## src/rtl/map_row_reader_pkg.sv

```systemverilog
// Shared constants for the map row interface, used by both the map
// generator and the row reader.
// Pixel convention: a row word carries column 0 in its MSB (bit COLS-1);
// a pixel value of 1 is a wall and 0 is floor.
package map_row_reader_pkg;

  localparam int unsigned ROWS       = 480;
  localparam int unsigned COLS       = 1696;
  localparam int unsigned ROW_W      = 9;
  localparam int unsigned COL_W      = 11;
  localparam int unsigned SWB_CYCLES = 2;

  // Shifted into the vacated LSB; never presented because eol stops the walk
  localparam logic PIX_FLOOR = 1'b0;

  // Reader state encoding
  typedef enum logic [2:0] {
    ST_IDLE      = 3'd0,
    ST_SWITCH    = 3'd1,
    ST_REQ       = 3'd2,
    ST_LOAD      = 3'd3,
    ST_SHIFT     = 3'd4,
    ST_FRAME_END = 3'd5
  } state_e;

endpackage

```

## src/rtl/map_row_shifter.sv

```systemverilog
// Row word load/shift register with its column counter and eol flag.
// Ports:
//   clk, reset     - clock, synchronous active-high reset
//   load           - capture row_data, column back to 0
//   advance        - move to the next column (ignored on the last column)
//   row_data       - COLS-bit row word, column 0 in the MSB
//   msb            - pixel at the current column
//   col            - current column index
//   eol            - current column is the last one
// With neither load nor advance the register and counter hold.
module map_row_shifter #(
  parameter int unsigned COLS  = map_row_reader_pkg::COLS,
  parameter int unsigned COL_W = map_row_reader_pkg::COL_W
) (
  input  logic             clk,
  input  logic             reset,
  input  logic             load,
  input  logic             advance,
  input  logic [COLS-1:0]  row_data,
  output logic             msb,
  output logic [COL_W-1:0] col,
  output logic             eol
);
  import map_row_reader_pkg::*;

  localparam logic [COL_W-1:0] COL_LAST   = COL_W'(COLS - 1);
  localparam logic [COL_W-1:0] COL_PENULT = COL_W'(COLS - 2);

  logic [COLS-1:0]  sr_q, sr_d;
  logic [COL_W-1:0] col_q, col_d;
  logic             eol_q, eol_d;

  // Next register contents
  always_comb begin
    sr_d  = sr_q;
    col_d = col_q;
    eol_d = eol_q;
    if (load) begin
      sr_d  = row_data;
      col_d = '0;
      eol_d = (COL_LAST == '0);
    end else if (advance && !eol_q) begin
      sr_d  = {sr_q[COLS-2:0], PIX_FLOOR};
      col_d = col_q + COL_W'(1);
      eol_d = (col_q == COL_PENULT);
    end
  end

  always_ff @(posedge clk) begin
    if (reset) begin
      sr_q  <= '0;
      col_q <= '0;
      eol_q <= 1'b0;
    end else begin
      sr_q  <= sr_d;
      col_q <= col_d;
      eol_q <= eol_d;
    end
  end

  assign msb = sr_q[COLS-1];
  assign col = col_q;
  assign eol = eol_q;

endmodule

```

## src/rtl/map_row_reader.sv

```systemverilog
// Consumer end of the map row interface: walks the frame row by row, fetches
// each row word from the map generator and streams it one pixel per cycle to
// a valid/ready sink. The map select only changes at frame boundaries,
// committed to the generator by a switch_buffer pulse.
// Ports:
//   clk, reset       - clock, synchronous active-high reset
//   enable           - run request, sampled in IDLE and at frame end
//   next_map         - map select applied at the next frame boundary
//   row / row_data   - row index to the generator / row word back
//   map              - map select presented to the generator
//   switch_buffer    - buffer-switch strobe, rising edge commits map
//   pix_valid/ready  - pixel handshake to the sink
//   pix_data         - pixel value (1 = wall)
//   pix_col/pix_row  - pixel coordinates
//   sof / eol        - pixel (0,0) / last column of a row
//   frame_done       - one-cycle pulse after the last pixel is accepted
module map_row_reader #(
  parameter int unsigned ROWS       = map_row_reader_pkg::ROWS,
  parameter int unsigned COLS       = map_row_reader_pkg::COLS,
  parameter int unsigned ROW_W      = map_row_reader_pkg::ROW_W,
  parameter int unsigned COL_W      = map_row_reader_pkg::COL_W,
  parameter int unsigned SWB_CYCLES = map_row_reader_pkg::SWB_CYCLES
) (
  input  logic             clk,
  input  logic             reset,
  input  logic             enable,
  input  logic             next_map,
  output logic [ROW_W-1:0] row,
  input  logic [COLS-1:0]  row_data,
  output logic             map,
  output logic             switch_buffer,
  output logic             pix_valid,
  input  logic             pix_ready,
  output logic             pix_data,
  output logic [COL_W-1:0] pix_col,
  output logic [ROW_W-1:0] pix_row,
  output logic             sof,
  output logic             eol,
  output logic             frame_done
);
  import map_row_reader_pkg::*;

  localparam int unsigned      SWB_W    = $clog2(SWB_CYCLES + 1);
  localparam logic [SWB_W-1:0] SWB_LAST = SWB_W'(SWB_CYCLES);
  localparam logic [ROW_W-1:0] ROW_LAST = ROW_W'(ROWS - 1);

  state_e           state_q, state_d;
  logic [ROW_W-1:0] row_cnt_q, row_cnt_d;
  logic [ROW_W-1:0] row_q, row_d;
  logic [SWB_W-1:0] swb_cnt_q, swb_cnt_d;
  logic             map_q, map_d;
  logic             swb_q, swb_d;
  logic             pix_valid_q, pix_valid_d;
  logic             sof_q, sof_d;
  logic             frame_done_q, frame_done_d;

  logic             accept;
  logic             sh_load, sh_advance;
  logic             sh_msb, sh_eol;
  logic [COL_W-1:0] sh_col;

  assign accept = (state_q == ST_SHIFT) && pix_ready;

  map_row_shifter #(
    .COLS  (COLS),
    .COL_W (COL_W)
  ) u_shifter (
    .clk      (clk),
    .reset    (reset),
    .load     (sh_load),
    .advance  (sh_advance),
    .row_data (row_data),
    .msb      (sh_msb),
    .col      (sh_col),
    .eol      (sh_eol)
  );

  // Next-state and registered-output logic
  always_comb begin
    state_d    = state_q;
    row_cnt_d  = row_cnt_q;
    row_d      = row_q;
    swb_cnt_d  = swb_cnt_q;
    map_d      = map_q;
    sof_d      = sof_q;
    sh_load    = 1'b0;
    sh_advance = 1'b0;

    case (state_q)
      ST_IDLE: begin
        if (enable) begin
          map_d   = next_map;
          state_d = ST_SWITCH;
        end
      end
      // First SWITCH cycle only settles map; the pulse follows it
      ST_SWITCH: begin
        if (swb_cnt_q == SWB_LAST) begin
          state_d = ST_REQ;
        end else begin
          swb_cnt_d = swb_cnt_q + SWB_W'(1);
        end
      end
      ST_REQ: begin
        state_d = ST_LOAD;
      end
      ST_LOAD: begin
        sh_load = 1'b1;
        sof_d   = (row_cnt_q == '0);
        state_d = ST_SHIFT;
      end
      ST_SHIFT: begin
        if (accept) begin
          sof_d = 1'b0;
          if (sh_eol) begin
            if (row_cnt_q == ROW_LAST) begin
              state_d = ST_FRAME_END;
            end else begin
              row_cnt_d = row_cnt_q + ROW_W'(1);
              state_d   = ST_REQ;
            end
          end else begin
            sh_advance = 1'b1;
          end
        end
      end
      ST_FRAME_END: begin
        if (enable) begin
          map_d   = next_map;
          state_d = ST_SWITCH;
        end else begin
          state_d = ST_IDLE;
        end
      end
      default: begin
        state_d = ST_IDLE;
      end
    endcase

    // A new frame restarts the pulse timer and the row walk
    if ((state_d == ST_SWITCH) && (state_q != ST_SWITCH)) begin
      swb_cnt_d = '0;
      row_cnt_d = '0;
    end

    // row changes on entry to REQ so it is stable for all of LOAD
    if (state_d == ST_REQ) begin
      row_d = row_cnt_d;
    end
  end

  assign swb_d        = (state_q == ST_SWITCH) && (swb_cnt_q != SWB_LAST);
  assign pix_valid_d  = (state_d == ST_SHIFT);
  assign frame_done_d = (state_d == ST_FRAME_END);

  always_ff @(posedge clk) begin
    if (reset) begin
      state_q      <= ST_IDLE;
      row_cnt_q    <= '0;
      row_q        <= '0;
      swb_cnt_q    <= '0;
      map_q        <= 1'b0;
      swb_q        <= 1'b0;
      pix_valid_q  <= 1'b0;
      sof_q        <= 1'b0;
      frame_done_q <= 1'b0;
    end else begin
      state_q      <= state_d;
      row_cnt_q    <= row_cnt_d;
      row_q        <= row_d;
      swb_cnt_q    <= swb_cnt_d;
      map_q        <= map_d;
      swb_q        <= swb_d;
      pix_valid_q  <= pix_valid_d;
      sof_q        <= sof_d;
      frame_done_q <= frame_done_d;
    end
  end

  assign row           = row_q;
  assign map           = map_q;
  assign switch_buffer = swb_q;
  assign pix_valid     = pix_valid_q;
  assign pix_data      = sh_msb;
  assign pix_col       = sh_col;
  assign pix_row       = row_cnt_q;
  assign sof           = sof_q;
  assign eol           = sh_eol;
  assign frame_done    = frame_done_q;

endmodule

```

## config.mk

```make
export PLATFORM = ihp-sg13g2
export DESIGN_NAME = map_row_reader
export DESIGN_NICKNAME = d
export VERILOG_FILES = /design/src/rtl/map_row_reader_pkg.sv /design/src/rtl/map_row_shifter.sv /design/src/rtl/map_row_reader.sv
export SDC_FILE = /design/constraint.sdc
export NUM_CORES = 2
export LEC_CHECK = 0
export BUFFER_PORTS_ARGS = -buffer_cell sg13g2_buf_4
export CAP_MARGIN = 20
export CORE_ASPECT_RATIO = 0.8
export CORE_MARGIN = 20
export CORE_UTILIZATION = 45
export DETAILED_ROUTE_END_ITERATION = 16
export PLACE_DENSITY_LB_ADDON = 0.2
export SYNTH_ARGS = -nofsm -noshare
export SYNTH_HDL_FRONTEND = slang
export SYNTH_SLANG_ARGS = --single-unit
export TNS_END_PERCENT = 10
```

## constraint.sdc

```tcl
create_clock -name clk -period 2.15 [get_ports clk]
set_input_delay 0.3225 -clock clk [delete_from_list [all_inputs] [get_ports clk]]
set_output_delay 0.3225 -clock clk [all_outputs]
set_load 0.05 [all_outputs]
```

## ihp-sg13g2_excerpts/config.mk

```make
# Excerpt of ihp-sg13g2/config.mk
# A value set with ?= is a default, which the design's own settings replace.
export DONT_USE_CELLS += \
sg13g2_lgcp_1 \
sg13g2_sighold \
sg13g2_slgcp_1 \
sg13g2_dfrbp_2
export IO_PLACER_V ?= Metal2
export IO_PLACER_H ?= Metal3
export MIN_ROUTING_LAYER    ?= Metal2
export MAX_ROUTING_LAYER    ?= Metal5
```

## ihp-sg13g2_excerpts/tech.lef

```lef
# Excerpt of ihp-sg13g2/lef/sg13g2_tech.lef
LAYER Metal1
  TYPE ROUTING ;
  DIRECTION HORIZONTAL ;
  PITCH 0.42 ;
  WIDTH 0.16 ;
END Metal1
LAYER Metal2
  TYPE ROUTING ;
  DIRECTION VERTICAL ;
  PITCH 0.48 ;
  WIDTH 0.20 ;
END Metal2
LAYER Metal3
  TYPE ROUTING ;
  DIRECTION HORIZONTAL ;
  PITCH 0.42 ;
  WIDTH 0.20 ;
END Metal3
LAYER Metal4
  TYPE ROUTING ;
  DIRECTION VERTICAL ;
  PITCH 0.48 ;
  WIDTH 0.20 ;
END Metal4
LAYER Metal5
  TYPE ROUTING ;
  DIRECTION HORIZONTAL ;
  PITCH 0.42 ;
  WIDTH 0.20 ;
END Metal5
# Excerpt of ihp-sg13g2/lef/sg13g2_stdcell.lef
SITE CoreSite
  CLASS CORE ;
  SIZE 0.48 BY 3.78 ;
END CoreSite
```

## ihp-sg13g2_excerpts/setRC.tcl

```tcl
# Excerpt of ihp-sg13g2/setRC.tcl
# kohm/um and pF/um, for estimates until the routed wires are extracted.
set_layer_rc -layer Metal2 -resistance 2.53519E-03 -capacitance 1.69121E-04
set_layer_rc -layer Metal3 -resistance 1.54329E-03 -capacitance 1.82832E-04
set_layer_rc -layer Metal4 -resistance 6.31424E-04 -capacitance 1.66454E-04
set_layer_rc -layer Metal5 -resistance 6.84051E-04 -capacitance 8.57431E-05
set_wire_rc -signal -resistance 2.07259E-03 -capacitance 1.73072E-04
set_wire_rc -clock -resistance 2.48603E-03 -capacitance 1.44812E-04
```

## ihp-sg13g2_excerpts/cells.lib

```liberty
/* Excerpt of the cell library that the flow read, with its values unchanged. Cells: for some kinds
   of gate, the type with the most total area after synthesis. Some cells of the worst setup path
   after layout are included. Some of that path's arcs have their delay table, with only the index
   points near the path's slews and loads. Further tables are examples, with their first few index
   points only. Everything else is left out. */
/* ihp-sg13g2/lib/sg13g2_stdcell_typ_1p20V_25C.lib */
library (sg13g2_stdcell_typ_1p20V_25C) {
  delay_model : table_lookup;
  capacitive_load_unit (1,pf);
  leakage_power_unit : "1pW";
  time_unit : "1ns";
  voltage_unit : "1V";
  nom_temperature : 25;
  nom_voltage : 1.2;
  operating_conditions (sg13g2_stdcell_typ_1p20V_25C) {
    process : 1;
    temperature : 25;
    voltage : 1.2;
  }
  lu_table_template (TIMING_DELAY_7x7ds1) {
    variable_1 : input_net_transition;
    variable_2 : total_output_net_capacitance;
  }
  power_lut_template (passive_POWER_7x1ds1) {
    variable_1 : input_transition_time;
  }
  cell (sg13g2_buf_8) {
    area : 23.5872;
    cell_leakage_power : 692.69;
    pin (X) {
      direction : "output";
      function : "A";
      max_capacitance : 2.4;
      timing () {
        related_pin : "A";
        timing_sense : positive_unate;
        timing_type : combinational;
        cell_rise (TIMING_DELAY_7x7ds1) {
          index_1 ("0.0186, 0.0966, 0.174");
          index_2 ("0.001, 0.1872");
          values ( \
            "0.0558704, 0.128711", \
            "0.0936785, 0.167695", \
            "0.118276, 0.194256" \
          );
        }
      }
    }
    pin (A) {
      direction : "input";
      capacitance : 0.00856578;
      rise_capacitance : 0.00870885;
      fall_capacitance : 0.00842272;
    }
  }
  cell (sg13g2_dfrbpq_1) {
    area : 48.9888;
    cell_leakage_power : 510.516;
    pin (Q) {
      direction : "output";
      function : "IQ";
      max_capacitance : 0.3;
      timing () {
        related_pin : "CLK";
        timing_sense : non_unate;
        timing_type : rising_edge;
        cell_fall (TIMING_DELAY_7x7ds1) {
          index_1 ("0.0186, 0.0966, 0.174");
          index_2 ("0.001, 0.0234, 0.039");
          values ( \
            "0.154285, 0.209118, 0.243731", \
            "0.191894, 0.246853, 0.281603", \
            "0.217177, 0.272107, 0.306819" \
          );
        }
      }
    }
    pin (CLK) {
      direction : "input";
      capacitance : 0.00276968;
      rise_capacitance : 0.00296935;
      fall_capacitance : 0.00253673;
      internal_power () {
        rise_power (passive_POWER_7x1ds1) {
          index_1 ("0.0186, 0.0966, 0.174");
          values ( \
            "0.0110468, 0.0106605, 0.0106869" \
          );
        }
      }
    }
    pin (D) {
      direction : "input";
      capacitance : 0.00141962;
      rise_capacitance : 0.00140953;
      fall_capacitance : 0.00142972;
    }
    pin (RESET_B) {
      direction : "input";
      capacitance : 0.00508666;
      rise_capacitance : 0.00509659;
      fall_capacitance : 0.00507838;
    }
    ff (IQ,IQN) {
      clear : "RESET_B'";
      clocked_on : "CLK";
      next_state : "D";
    }
  }
  cell (sg13g2_mux2_1) {
    area : 18.144;
    cell_leakage_power : 246.339;
    pin (X) {
      direction : "output";
      function : "(!S*A0)+(S*A1)";
      max_capacitance : 0.3;
    }
    pin (A0) {
      direction : "input";
      capacitance : 0.00278055;
      rise_capacitance : 0.00282301;
      fall_capacitance : 0.00273808;
    }
    pin (A1) {
      direction : "input";
      capacitance : 0.00288461;
      rise_capacitance : 0.0029269;
      fall_capacitance : 0.00284232;
    }
    pin (S) {
      direction : "input";
      capacitance : 0.00505031;
      rise_capacitance : 0.00509659;
      fall_capacitance : 0.00500403;
    }
  }
  cell (sg13g2_nand2_1) {
    area : 7.2576;
    pin (Y) {
      direction : "output";
      function : "!(A*B)";
      max_capacitance : 0.3;
      timing () {
        related_pin : "B";
        timing_sense : negative_unate;
        timing_type : combinational;
        cell_fall (TIMING_DELAY_7x7ds1) {
          index_1 ("0.0186, 0.0966");
          index_2 ("0.001, 0.0234");
          values ( \
            "0.0350609, 0.128175", \
            "0.0596944, 0.16506" \
          );
        }
      }
    }
    pin (A) {
      direction : "input";
      capacitance : 0.00288593;
      rise_capacitance : 0.00292764;
      fall_capacitance : 0.00284422;
    }
    pin (B) {
      direction : "input";
      capacitance : 0.00297812;
      rise_capacitance : 0.00309603;
      fall_capacitance : 0.0028602;
    }
  }
  cell (sg13g2_nor2_1) {
    area : 7.2576;
    cell_leakage_power : 82.9235;
    pin (Y) {
      direction : "output";
      function : "!(A+B)";
      max_capacitance : 0.3;
    }
    pin (A) {
      direction : "input";
      capacitance : 0.00304068;
      rise_capacitance : 0.00301218;
      fall_capacitance : 0.00306918;
    }
    pin (B) {
      direction : "input";
      capacitance : 0.00291906;
      rise_capacitance : 0.00299277;
      fall_capacitance : 0.00284534;
    }
  }
  cell (sg13g2_nor2b_2) {
    area : 12.7008;
    pin (Y) {
      direction : "output";
      function : "!(A+!B_N)";
      max_capacitance : 0.6;
      timing () {
        related_pin : "A";
        timing_sense : negative_unate;
        timing_type : combinational;
        cell_rise (TIMING_DELAY_7x7ds1) {
          index_1 ("0.0186, 0.0966");
          index_2 ("0.001, 0.0468");
          values ( \
            "0.0307219, 0.166918", \
            "0.0513053, 0.202243" \
          );
        }
      }
    }
    pin (A) {
      direction : "input";
      capacitance : 0.00567165;
      rise_capacitance : 0.00582798;
      fall_capacitance : 0.00551533;
    }
    pin (B_N) {
      direction : "input";
      capacitance : 0.00268047;
      rise_capacitance : 0.00272502;
      fall_capacitance : 0.00263592;
    }
  }
  cell (sg13g2_o21ai_1) {
    area : 9.072;
    pin (Y) {
      direction : "output";
      function : "!((A1+A2)*B1)";
      max_capacitance : 0.3;
      timing () {
        related_pin : "A1";
        timing_sense : negative_unate;
        timing_type : combinational;
        cell_rise (TIMING_DELAY_7x7ds1) {
          index_1 ("0.0186, 0.0966");
          index_2 ("0.001, 0.0234");
          values ( \
            "0.0668415, 0.223627", \
            "0.0953483, 0.256032" \
          );
        }
      }
    }
    pin (A1) {
      direction : "input";
      capacitance : 0.00337155;
      rise_capacitance : 0.00346418;
      fall_capacitance : 0.00327892;
    }
    pin (A2) {
      direction : "input";
      capacitance : 0.0033406;
      rise_capacitance : 0.00352754;
      fall_capacitance : 0.00315366;
    }
    pin (B1) {
      direction : "input";
      capacitance : 0.00320963;
      rise_capacitance : 0.00329962;
      fall_capacitance : 0.00311964;
    }
  }
}
```

* Word level (Yosys, flattened, before mapping)
Cells that the tools add are included.
Widths: inputs -> output; s select.
** Cells by class
- Add/subtract/negate cells :: 3
- Div/mod/pow operators :: 0
- Reductions and logical operators :: 15
- Multiply operators :: 0
- Muxes and demuxes :: 20
- Eq/ne operators :: 15
- Bitwise gates (word level) :: 1
- $lt $le $gt $ge :: 0
- Shift operators :: 0
** Operators by type and width (count)
- $mux 1696 :: 2
- $mux 9 :: 5
- $pmux 3 s6 :: 1
- $mux 3 :: 5
- $eq 3x3->1 const B :: 4
- $add 11x1->11 const B :: 1
- $eq 11x11->1 const B :: 1
- $add 9x1->9 const B :: 1
- $eq 3x2->1 const B :: 3
- $eq 9x9->1 const B :: 1
- $logic_not 9->1 :: 1
- $eq 3x1->1 const B :: 2
- $mux 1 :: 6
- $reduce_and 2->1 :: 3
- $reduce_or 2->1 :: 3
- $logic_and 1x1->1 :: 4
- $ne 2x2->1 const B :: 2
- $reduce_bool 2->1 :: 2
- $logic_not 3->1 :: 1
- $ne 3x1->1 const B :: 1
- $add 2x1->2 const B :: 1
- $eq 2x2->1 const B :: 1
- $pmux 1 s2 :: 1
- $logic_not 1->1 :: 1
- $not 1->1 :: 1
** Storage, ports and cells
- Memories kept :: 0
- Memory bits (writable) :: 0
- Logic and storage cells :: 66
- Latch bits :: 0
- Register bits :: 1736
- Output and inout bits :: 36
- Memory bits (read-only) :: 0
- Bits of input ports :: 1701

* Longest topological paths before layout
- Depth in word-level cells :: 8
- Depth in mapped cells :: 12
- Mapped depth without buffers :: 5

* Cells and area by module
Synthesis repeated with hierarchy kept, for this count alone.
** Second synthesis, totals
- Cell total of the unflattened synthesis :: 9500
- Area, all modules :: 176049.3 um2
** By module, submodules not included
- map_row_shifter :: cells an instance 9343, sequential area each 83672.9 um2, area an instance 173376.8 um2, instances 1
- map_row_reader :: cells an instance 157, sequential area each 1371.7 um2, area an instance 2672.6 um2, instances 1

* Worst setup path after synthesis
No wires, ideal clock.
- Path kind :: reg2reg
- Start point :: register row_cnt_q[8] (netlist: pix_row[8])
- End point :: register row_q[4] (netlist: row[4])
- Arrival time :: 1.290 ns
- Clock period less this slack :: 1.409 ns
- Slack :: 0.741 ns
- Stages on the path, launching flop included :: 11
- Path through :: dfrbpq_1 buf_4 nor2b_1 buf_2 nand4_1 buf_2 a22oi_1 buf_4 nor2_1 buf_4 mux2_1
** Between the ends
- Word-level cells in the longest chain between the ends :: 8
- Elaborated cells between the ends (all ways) :: 13
- Classes of those cells :: eq/ne: 3; mux: 9; reduce/logical: 1
** RTL lines
- start, declared :: line map_row_reader.sv:48 : logic [ROW_W-1:0] row_cnt_q, row_cnt_d;
- start signal, assigned :: line map_row_reader.sv:169 : row_cnt_q <= row_cnt_d;
- $eq 9x9->1 * :: line map_row_reader.sv:116 : if (row_cnt_q == ROW_LAST) begin
- $mux 3 :: line map_row_reader.sv:116
- $mux 3 :: line map_row_reader.sv:115 : if (sh_eol) begin
- $mux 3 :: line map_row_reader.sv:113 : if (accept) begin
- $pmux 3 s6 :: line map_row_reader.sv:89 : case (state_q)
- $eq 3x1->1 :: line map_row_reader.sv:141 : if ((state_d == ST_SWITCH) && (state_q != ST_SWITCH)) begin
- $logic_and 1x1->1 :: line map_row_reader.sv:141
- $mux 9 :: line map_row_reader.sv:141
- end signal, assigned :: line map_row_reader.sv:170 : row_q <= row_d;
- end, declared :: line map_row_reader.sv:49 : logic [ROW_W-1:0] row_q, row_d;
Mark *: on every way between the ends. The rest lies on a longest branch, timed or not.
A chain may end at the register's enable or synchronous reset.

* Worst setup path in the final report
- Start point :: register state_q[1]
- End point :: register u_shifter.sr_q[718]
** Between the ends
- Word-level cells in the longest chain between the ends :: 6
- Elaborated cells between the ends (all ways) :: 9
- Classes of those cells :: eq/ne: 2; mux: 4; reduce/logical: 3
** RTL lines
- start, declared :: line map_row_reader.sv:47 : state_e state_q, state_d;
- start signal, assigned :: line map_row_reader.sv:168 : state_q <= state_d;
- $eq 3x3->1 :: line map_row_reader.sv:62, map_row_reader.sv:89
- $logic_and 1x1->1 :: line map_row_reader.sv:62 : assign accept = (state_q == ST_SHIFT) && pix_ready;
- $mux 1 :: line map_row_reader.sv:113
- $mux 1 :: line map_row_reader.sv:89
- $logic_and 1x1->1 :: line map_row_shifter.sv:42 : end else if (advance && !eol_q) begin
- $reduce_bool 2->1 (no line)
- end signal, assigned :: line map_row_shifter.sv:55 : sr_q <= sr_d;
- end, declared :: line map_row_shifter.sv:29 : logic [COLS-1:0] sr_q, sr_d;
Several ways; a longest one is shown, not always the timed one.

* The excerpt's cells in the synthesized netlist
** Instances and area
- dfrbpq_1 :: count 1736, total area 85044.6 um2
- mux2_1 :: count 1704, total area 30917.4 um2
- nor2_1 :: count 3418, total area 24806.5 um2
- buf_8 :: count 275, total area 6486.5 um2
- o21ai_1 :: count 9, total area 81.6 um2
- nand2_1 :: count 11, total area 79.8 um2
- nor2b_2 :: count 2, total area 25.4 um2
- types not in the excerpt (26) :: count 2364, total area 24053.4 um2
- total :: count 9519, total area 171495.2 um2

* Cell delays on the worst setup path of the routed design
With extracted wires. A load is pins plus wire; the timer also models wire resistance, so a delay can differ from the table's value at that load.
** Start of the path
- Path kind :: reg2reg
- Clock arrival at the launching flip-flop :: 0.4509 ns
** Arcs
- dfrbpq_1 :: arc CLK to Q, edges rise to fall, wire delay to the input 0.0000 ns, input transition 0.0254 ns, fanout 5, load 0.0189 pF, arc delay 0.2014 ns
- buf_1 :: arc A to X, edges fall to fall, wire delay to the input 0.0001 ns, input transition 0.0658 ns, fanout 8, load 0.0305 pF, arc delay 0.1441 ns
- buf_1 :: arc A to X, edges fall to fall, wire delay to the input 0.0007 ns, input transition 0.1004 ns, fanout 2, load 0.0126 pF, arc delay 0.1157 ns
- nor2b_2 :: arc A to Y, edges fall to rise, wire delay to the input 0.0001 ns, input transition 0.0489 ns, fanout 3, load 0.0131 pF, arc delay 0.0762 ns
- nand2_1 :: arc B to Y, edges rise to fall, wire delay to the input 0.0001 ns, input transition 0.0733 ns, fanout 2, load 0.0114 pF, arc delay 0.0996 ns
- o21ai_1 :: arc A1 to Y, edges fall to rise, wire delay to the input 0.0001 ns, input transition 0.0857 ns, fanout 2, load 0.0138 pF, arc delay 0.1828 ns
- buf_2 :: arc A to X, edges rise to rise, wire delay to the input 0.0002 ns, input transition 0.1722 ns, fanout 1, load 0.0107 pF, arc delay 0.1326 ns
- buf_8 :: arc A to X, edges rise to rise, wire delay to the input 0.0001 ns, input transition 0.0390 ns, fanout 8, load 0.1118 pF, arc delay 0.1037 ns
- buf_1 :: arc A to X, edges rise to rise, wire delay to the input 0.0094 ns, input transition 0.0709 ns, fanout 4, load 0.0160 pF, arc delay 0.1162 ns
- buf_1 :: arc A to X, edges rise to rise, wire delay to the input 0.0001 ns, input transition 0.0737 ns, fanout 8, load 0.0352 pF, arc delay 0.1718 ns
- buf_1 :: arc A to X, edges rise to rise, wire delay to the input 0.0010 ns, input transition 0.1491 ns, fanout 8, load 0.0433 pF, arc delay 0.2189 ns
- nor2_1 :: arc B to Y, edges rise to fall, wire delay to the input 0.0010 ns, input transition 0.1817 ns, fanout 1, load 0.0046 pF, arc delay 0.0715 ns
- nor3_1 :: arc B to Y, edges fall to rise, wire delay to the input 0.0000 ns, input transition 0.0493 ns, fanout 1, load 0.0087 pF, arc delay 0.1500 ns
** End of the path
- Arrival time :: 2.2486 ns
- Required time :: 2.4504 ns
- Slack :: 0.2018 ns

==> out/results.txt <==
Total inserted antenna cells = 0
Reg-to-reg critical path startpoint = state_q[1]
Cell area after synthesis = 0.171 sq mm
Tap cell count = 0
Uppermost routed layer = Metal5
Starting density of the core = 0.454
Worst Setup Start Kind = flop
Wl on Metal2 = 224000 microns
Pins over their fanout limit = 1
Register bit total from synthesis = 1736
Chip width = 730 microns
Average routed wire per standard cell = 32.9 microns
Die Footprint = 0.432 sq mm
CP Data Required Time = 2450 ps
Placed cell area = 0.206 sq mm
Vias after detailed routing = 80600
Final count of hold timing violations = 0
Number of endpoints failing setup at the final stage = 0
Final Critical Period = 1950 ps
CORE AREA = 0.378 sq mm
Maximum clock skew at final layout = 15.0 ps
CP Max Fanout = 8
Final net count = 16200
Leak pwr = 11.0 uW
Per-instance average area after synthesis = 18.0 sq um
Metal3 wire length = 231000 microns
Post-route cell area = 0.230 sq mm
Largest net degree at the start of global routing = 17
Cells traversed along the worst timing path = buf_1, buf_1, nor2b_2, nand2_1, o21ai_1, buf_2, buf_8, buf_1, buf_1, buf_1, nor2_1, nor3_1
Classification of the worst setup path = reg -> reg
Number of global-route vias before repair = 85600
Routed wire length = 476000 microns
Post-detailed-route count of antenna-violating nets = 0
Critical-path top delay cell = sg13g2_buf_1
Overall routing resource usage = 0.136
Maximum single-stage delay on the critical path = 220 ps
Share of synthesized area occupied by flip-flops and latches = 0.496
Transition time of the tightest slew-check pin = 445 ps
Count of buffers from port buffering = 1736
Failing checks = fanout limit
Routability cong. = 0.636
Largest vdd supply drop = 0.00703 V
Residual DRC = 0
Source-to-sink clock delay at the later pin of the worst-skew pair = 460 ps
Pre-Repair DR Iteration Count = 5
Number of buffers created by CTS = 266
Setup repair after global routing missed its margin = no
Startpoint of the most critical hold path = row_data[381]
Min-Delay Path Class = in -> reg
Register clock-pin slew on the reported worst setup and hold paths = 30 ps
Average via count per standard cell = 5.57
Fraction of layout cells with a size suffix above 1 = 0.151
Number of antenna violations at the first check in global routing = 2
Setup ws final = 202 ps
Slew HR = 0.823
Clk buf depth = 4
Setup slack after placement = 69.8 ps
Total power = 76500 uW
Sum Neg Setup Slack = 0 ps
Number of distinct library cells after synthesis = 33
Half-perimeter wire length after detailed placement = 392000 microns
Instance count of the mapped netlist = 9519
Metal4 Wirelength = 18900 microns
# clock sinks = 1736
Number of max-capacitance violations reported = 0
Total grt overflow = 0
Power density relative to cell area = 333 mW/mm^2
Capturing element type of the critical path = flop
Final number of max-transition violations = 0
Overall die height = 592 microns
Final cycle utilization of the critical path = 0.906
Result of the run = finished, violations left
1st-iter DRT viols = 4437
CTS tree = built
First-pass GRT wire length = 681000 microns
Warnings from Yosys = 1
Most common cell type on the critical path = sg13g2_buf_1
H-tree Lvls = 5
Clock root cell = sg13g2_buf_16
Area added between synthesis and finish = 34.1%
Arrival time worst endpoint = 2250 ps
Rows = 145
I/O pin cnt = 1737
Achievable clock frequency = 0.513 GHz
Crit path from = state_q[1]
==> logic make-up (layout without fill, tap and decap cells) <==
group                     Yosys count  after routing  synth area share
muxes                            1704           1704             0.180
buffers and inverters             841           4059            0.0818
DFF                              1736           1736             0.496
AOI/OAI and AO/OA                  30             30           0.00176
xor gates and xnor gates           13             13           0.00110
other                               1           1736         0.0000423
and+or+nand+nor                  5194           5194             0.239
==> report_power, final <==
part	internal [uW]	total [uW]	switching [uW]
clock	18500	28500	10100
combinational	2360	4140	1780
sequential	43800	43900	25.9
==> repair_timing <==
action	CTS	global route
hold buffers	714	0
gates resized for setup	0	5
endpoints found under the setup margin	0	37
setup buffers	0	1
endpoints found under the hold margin	714	0
==> cell usage in the layout, fill, tap and decap left out, types with 12 or more instances in the layout <==
master	count
sg13g2_buf_4	1759
sg13g2_nor2b_1	13
sg13g2_inv_1	12
sg13g2_dfrbpq_1	1736
sg13g2_buf_1	1154
sg13g2_nor2_1	3418
sg13g2_tiehi	1736
sg13g2_nor3_1	1704
sg13g2_buf_16	274
sg13g2_a21oi_1	13
sg13g2_buf_8	42
sg13g2_dlygate4sd3_1	714
sg13g2_mux2_1	1704
sg13g2_buf_2	104
==> state kept, by name, summed over array words and instances, names as in the netlist <==
signal and count:
pix_valid 1, pix_row 9, swb_cnt_q 2, map 1, u_shifter.col 11, u_shifter.sr_q 1696, u_shifter.eol 1, sof 1
switch_buffer 1, frame_done 1, state_q 3, row 9
==> cell usage after synthesis <==
library cell | number | area, sq um
sg13g2_nor2_1 | 3418 | 24800
sg13g2_dfrbpq_1 | 1736 | 85000
sg13g2_mux2_1 | 1704 | 30900
sg13g2_nor3_1 | 1704 | 15500
sg13g2_buf_4 | 287 | 4170
sg13g2_buf_8 | 275 | 6490
sg13g2_buf_1 | 208 | 1510
sg13g2_buf_16 | 35 | 1590
sg13g2_buf_2 | 24 | 218
sg13g2_a21oi_1 | 13 | 118
sg13g2_nor2b_1 | 13 | 118
sg13g2_inv_1 | 12 | 65.3
sg13g2_nand2_1 | 11 | 79.8
sg13g2_nand4_1 | 11 | 120
sg13g2_o21ai_1 | 9 | 81.6
sg13g2_and2_1 | 8 | 72.6
sg13g2_xor2_1 | 8 | 116
sg13g2_nor4_1 | 6 | 65.3
sg13g2_nand3_1 | 5 | 45.4
sg13g2_or4_1 | 5 | 72.6
sg13g2_xnor2_1 | 5 | 72.6
sg13g2_a21o_1 | 4 | 50.8
sg13g2_and3_1 | 4 | 50.8
sg13g2_a221oi_1 | 2 | 29.0
sg13g2_a22oi_1 | 2 | 21.7
sg13g2_nand2b_1 | 2 | 18.1
sg13g2_nor2b_2 | 2 | 25.4
sg13g2_nand2b_2 | 1 | 14.5
sg13g2_nand3b_1 | 1 | 12.7
sg13g2_nor4_2 | 1 | 21.8
sg13g2_or2_1 | 1 | 9.07
sg13g2_or3_1 | 1 | 12.7
sg13g2_tiehi | 1 | 7.26
==> final cells by class <==
class / instances / area, sq um
Inverter: 12 / 65.3
Fill cell: 18700 / 148000
Clock buffer: 273 / 12400
Tie cell: 1736 / 12600
Timing Repair Buffer: 3774 / 47500
Multi-Input combinational cell: 6941 / 72400
Sequential cell: 1736 / 85000
==> layer usage <==
layer | vias up | GRT usage
Metal2 | 37400 | 0.295
Metal4 | 64 | 0.00994
Metal1 | 41400 | -
Metal3 | 1706 | 0.242
Metal5 | - | 0.00206
==> through the flow <==
step	instances	hold slack (ps)	util
3_5_place_dp	13500	302	0.545
2_1_floorplan	11300	281	-
4_1_cts	14500	0.0807	0.608
3_3_place_gp	13500	294	0.545
5_1_grt	14500	0.436	0.609
6_report	14500	161	0.609
==> path summary, 6_finish.rpt <==
check                        endpoint  slack, ps  cells after the start
hold / removal    u_shifter.sr_q[381]        160                      4
setup / recovery  u_shifter.sr_q[718]        200                     12
hold reg to reg   u_shifter.sr_q[791]        310                      2
setup reg to reg  u_shifter.sr_q[718]        200                     12
==> worst max-delay path: cells and delay by family, from the launching register on <==
family / cells / cell delay [ps]
AND/OR/NAND/NOR: 4 / 400
AO/OA/AOI/OAI: 1 / 180
flip-flops: 1 / 200
buffers and inverters: 7 / 1000
(Power assumes the default switching activity.)
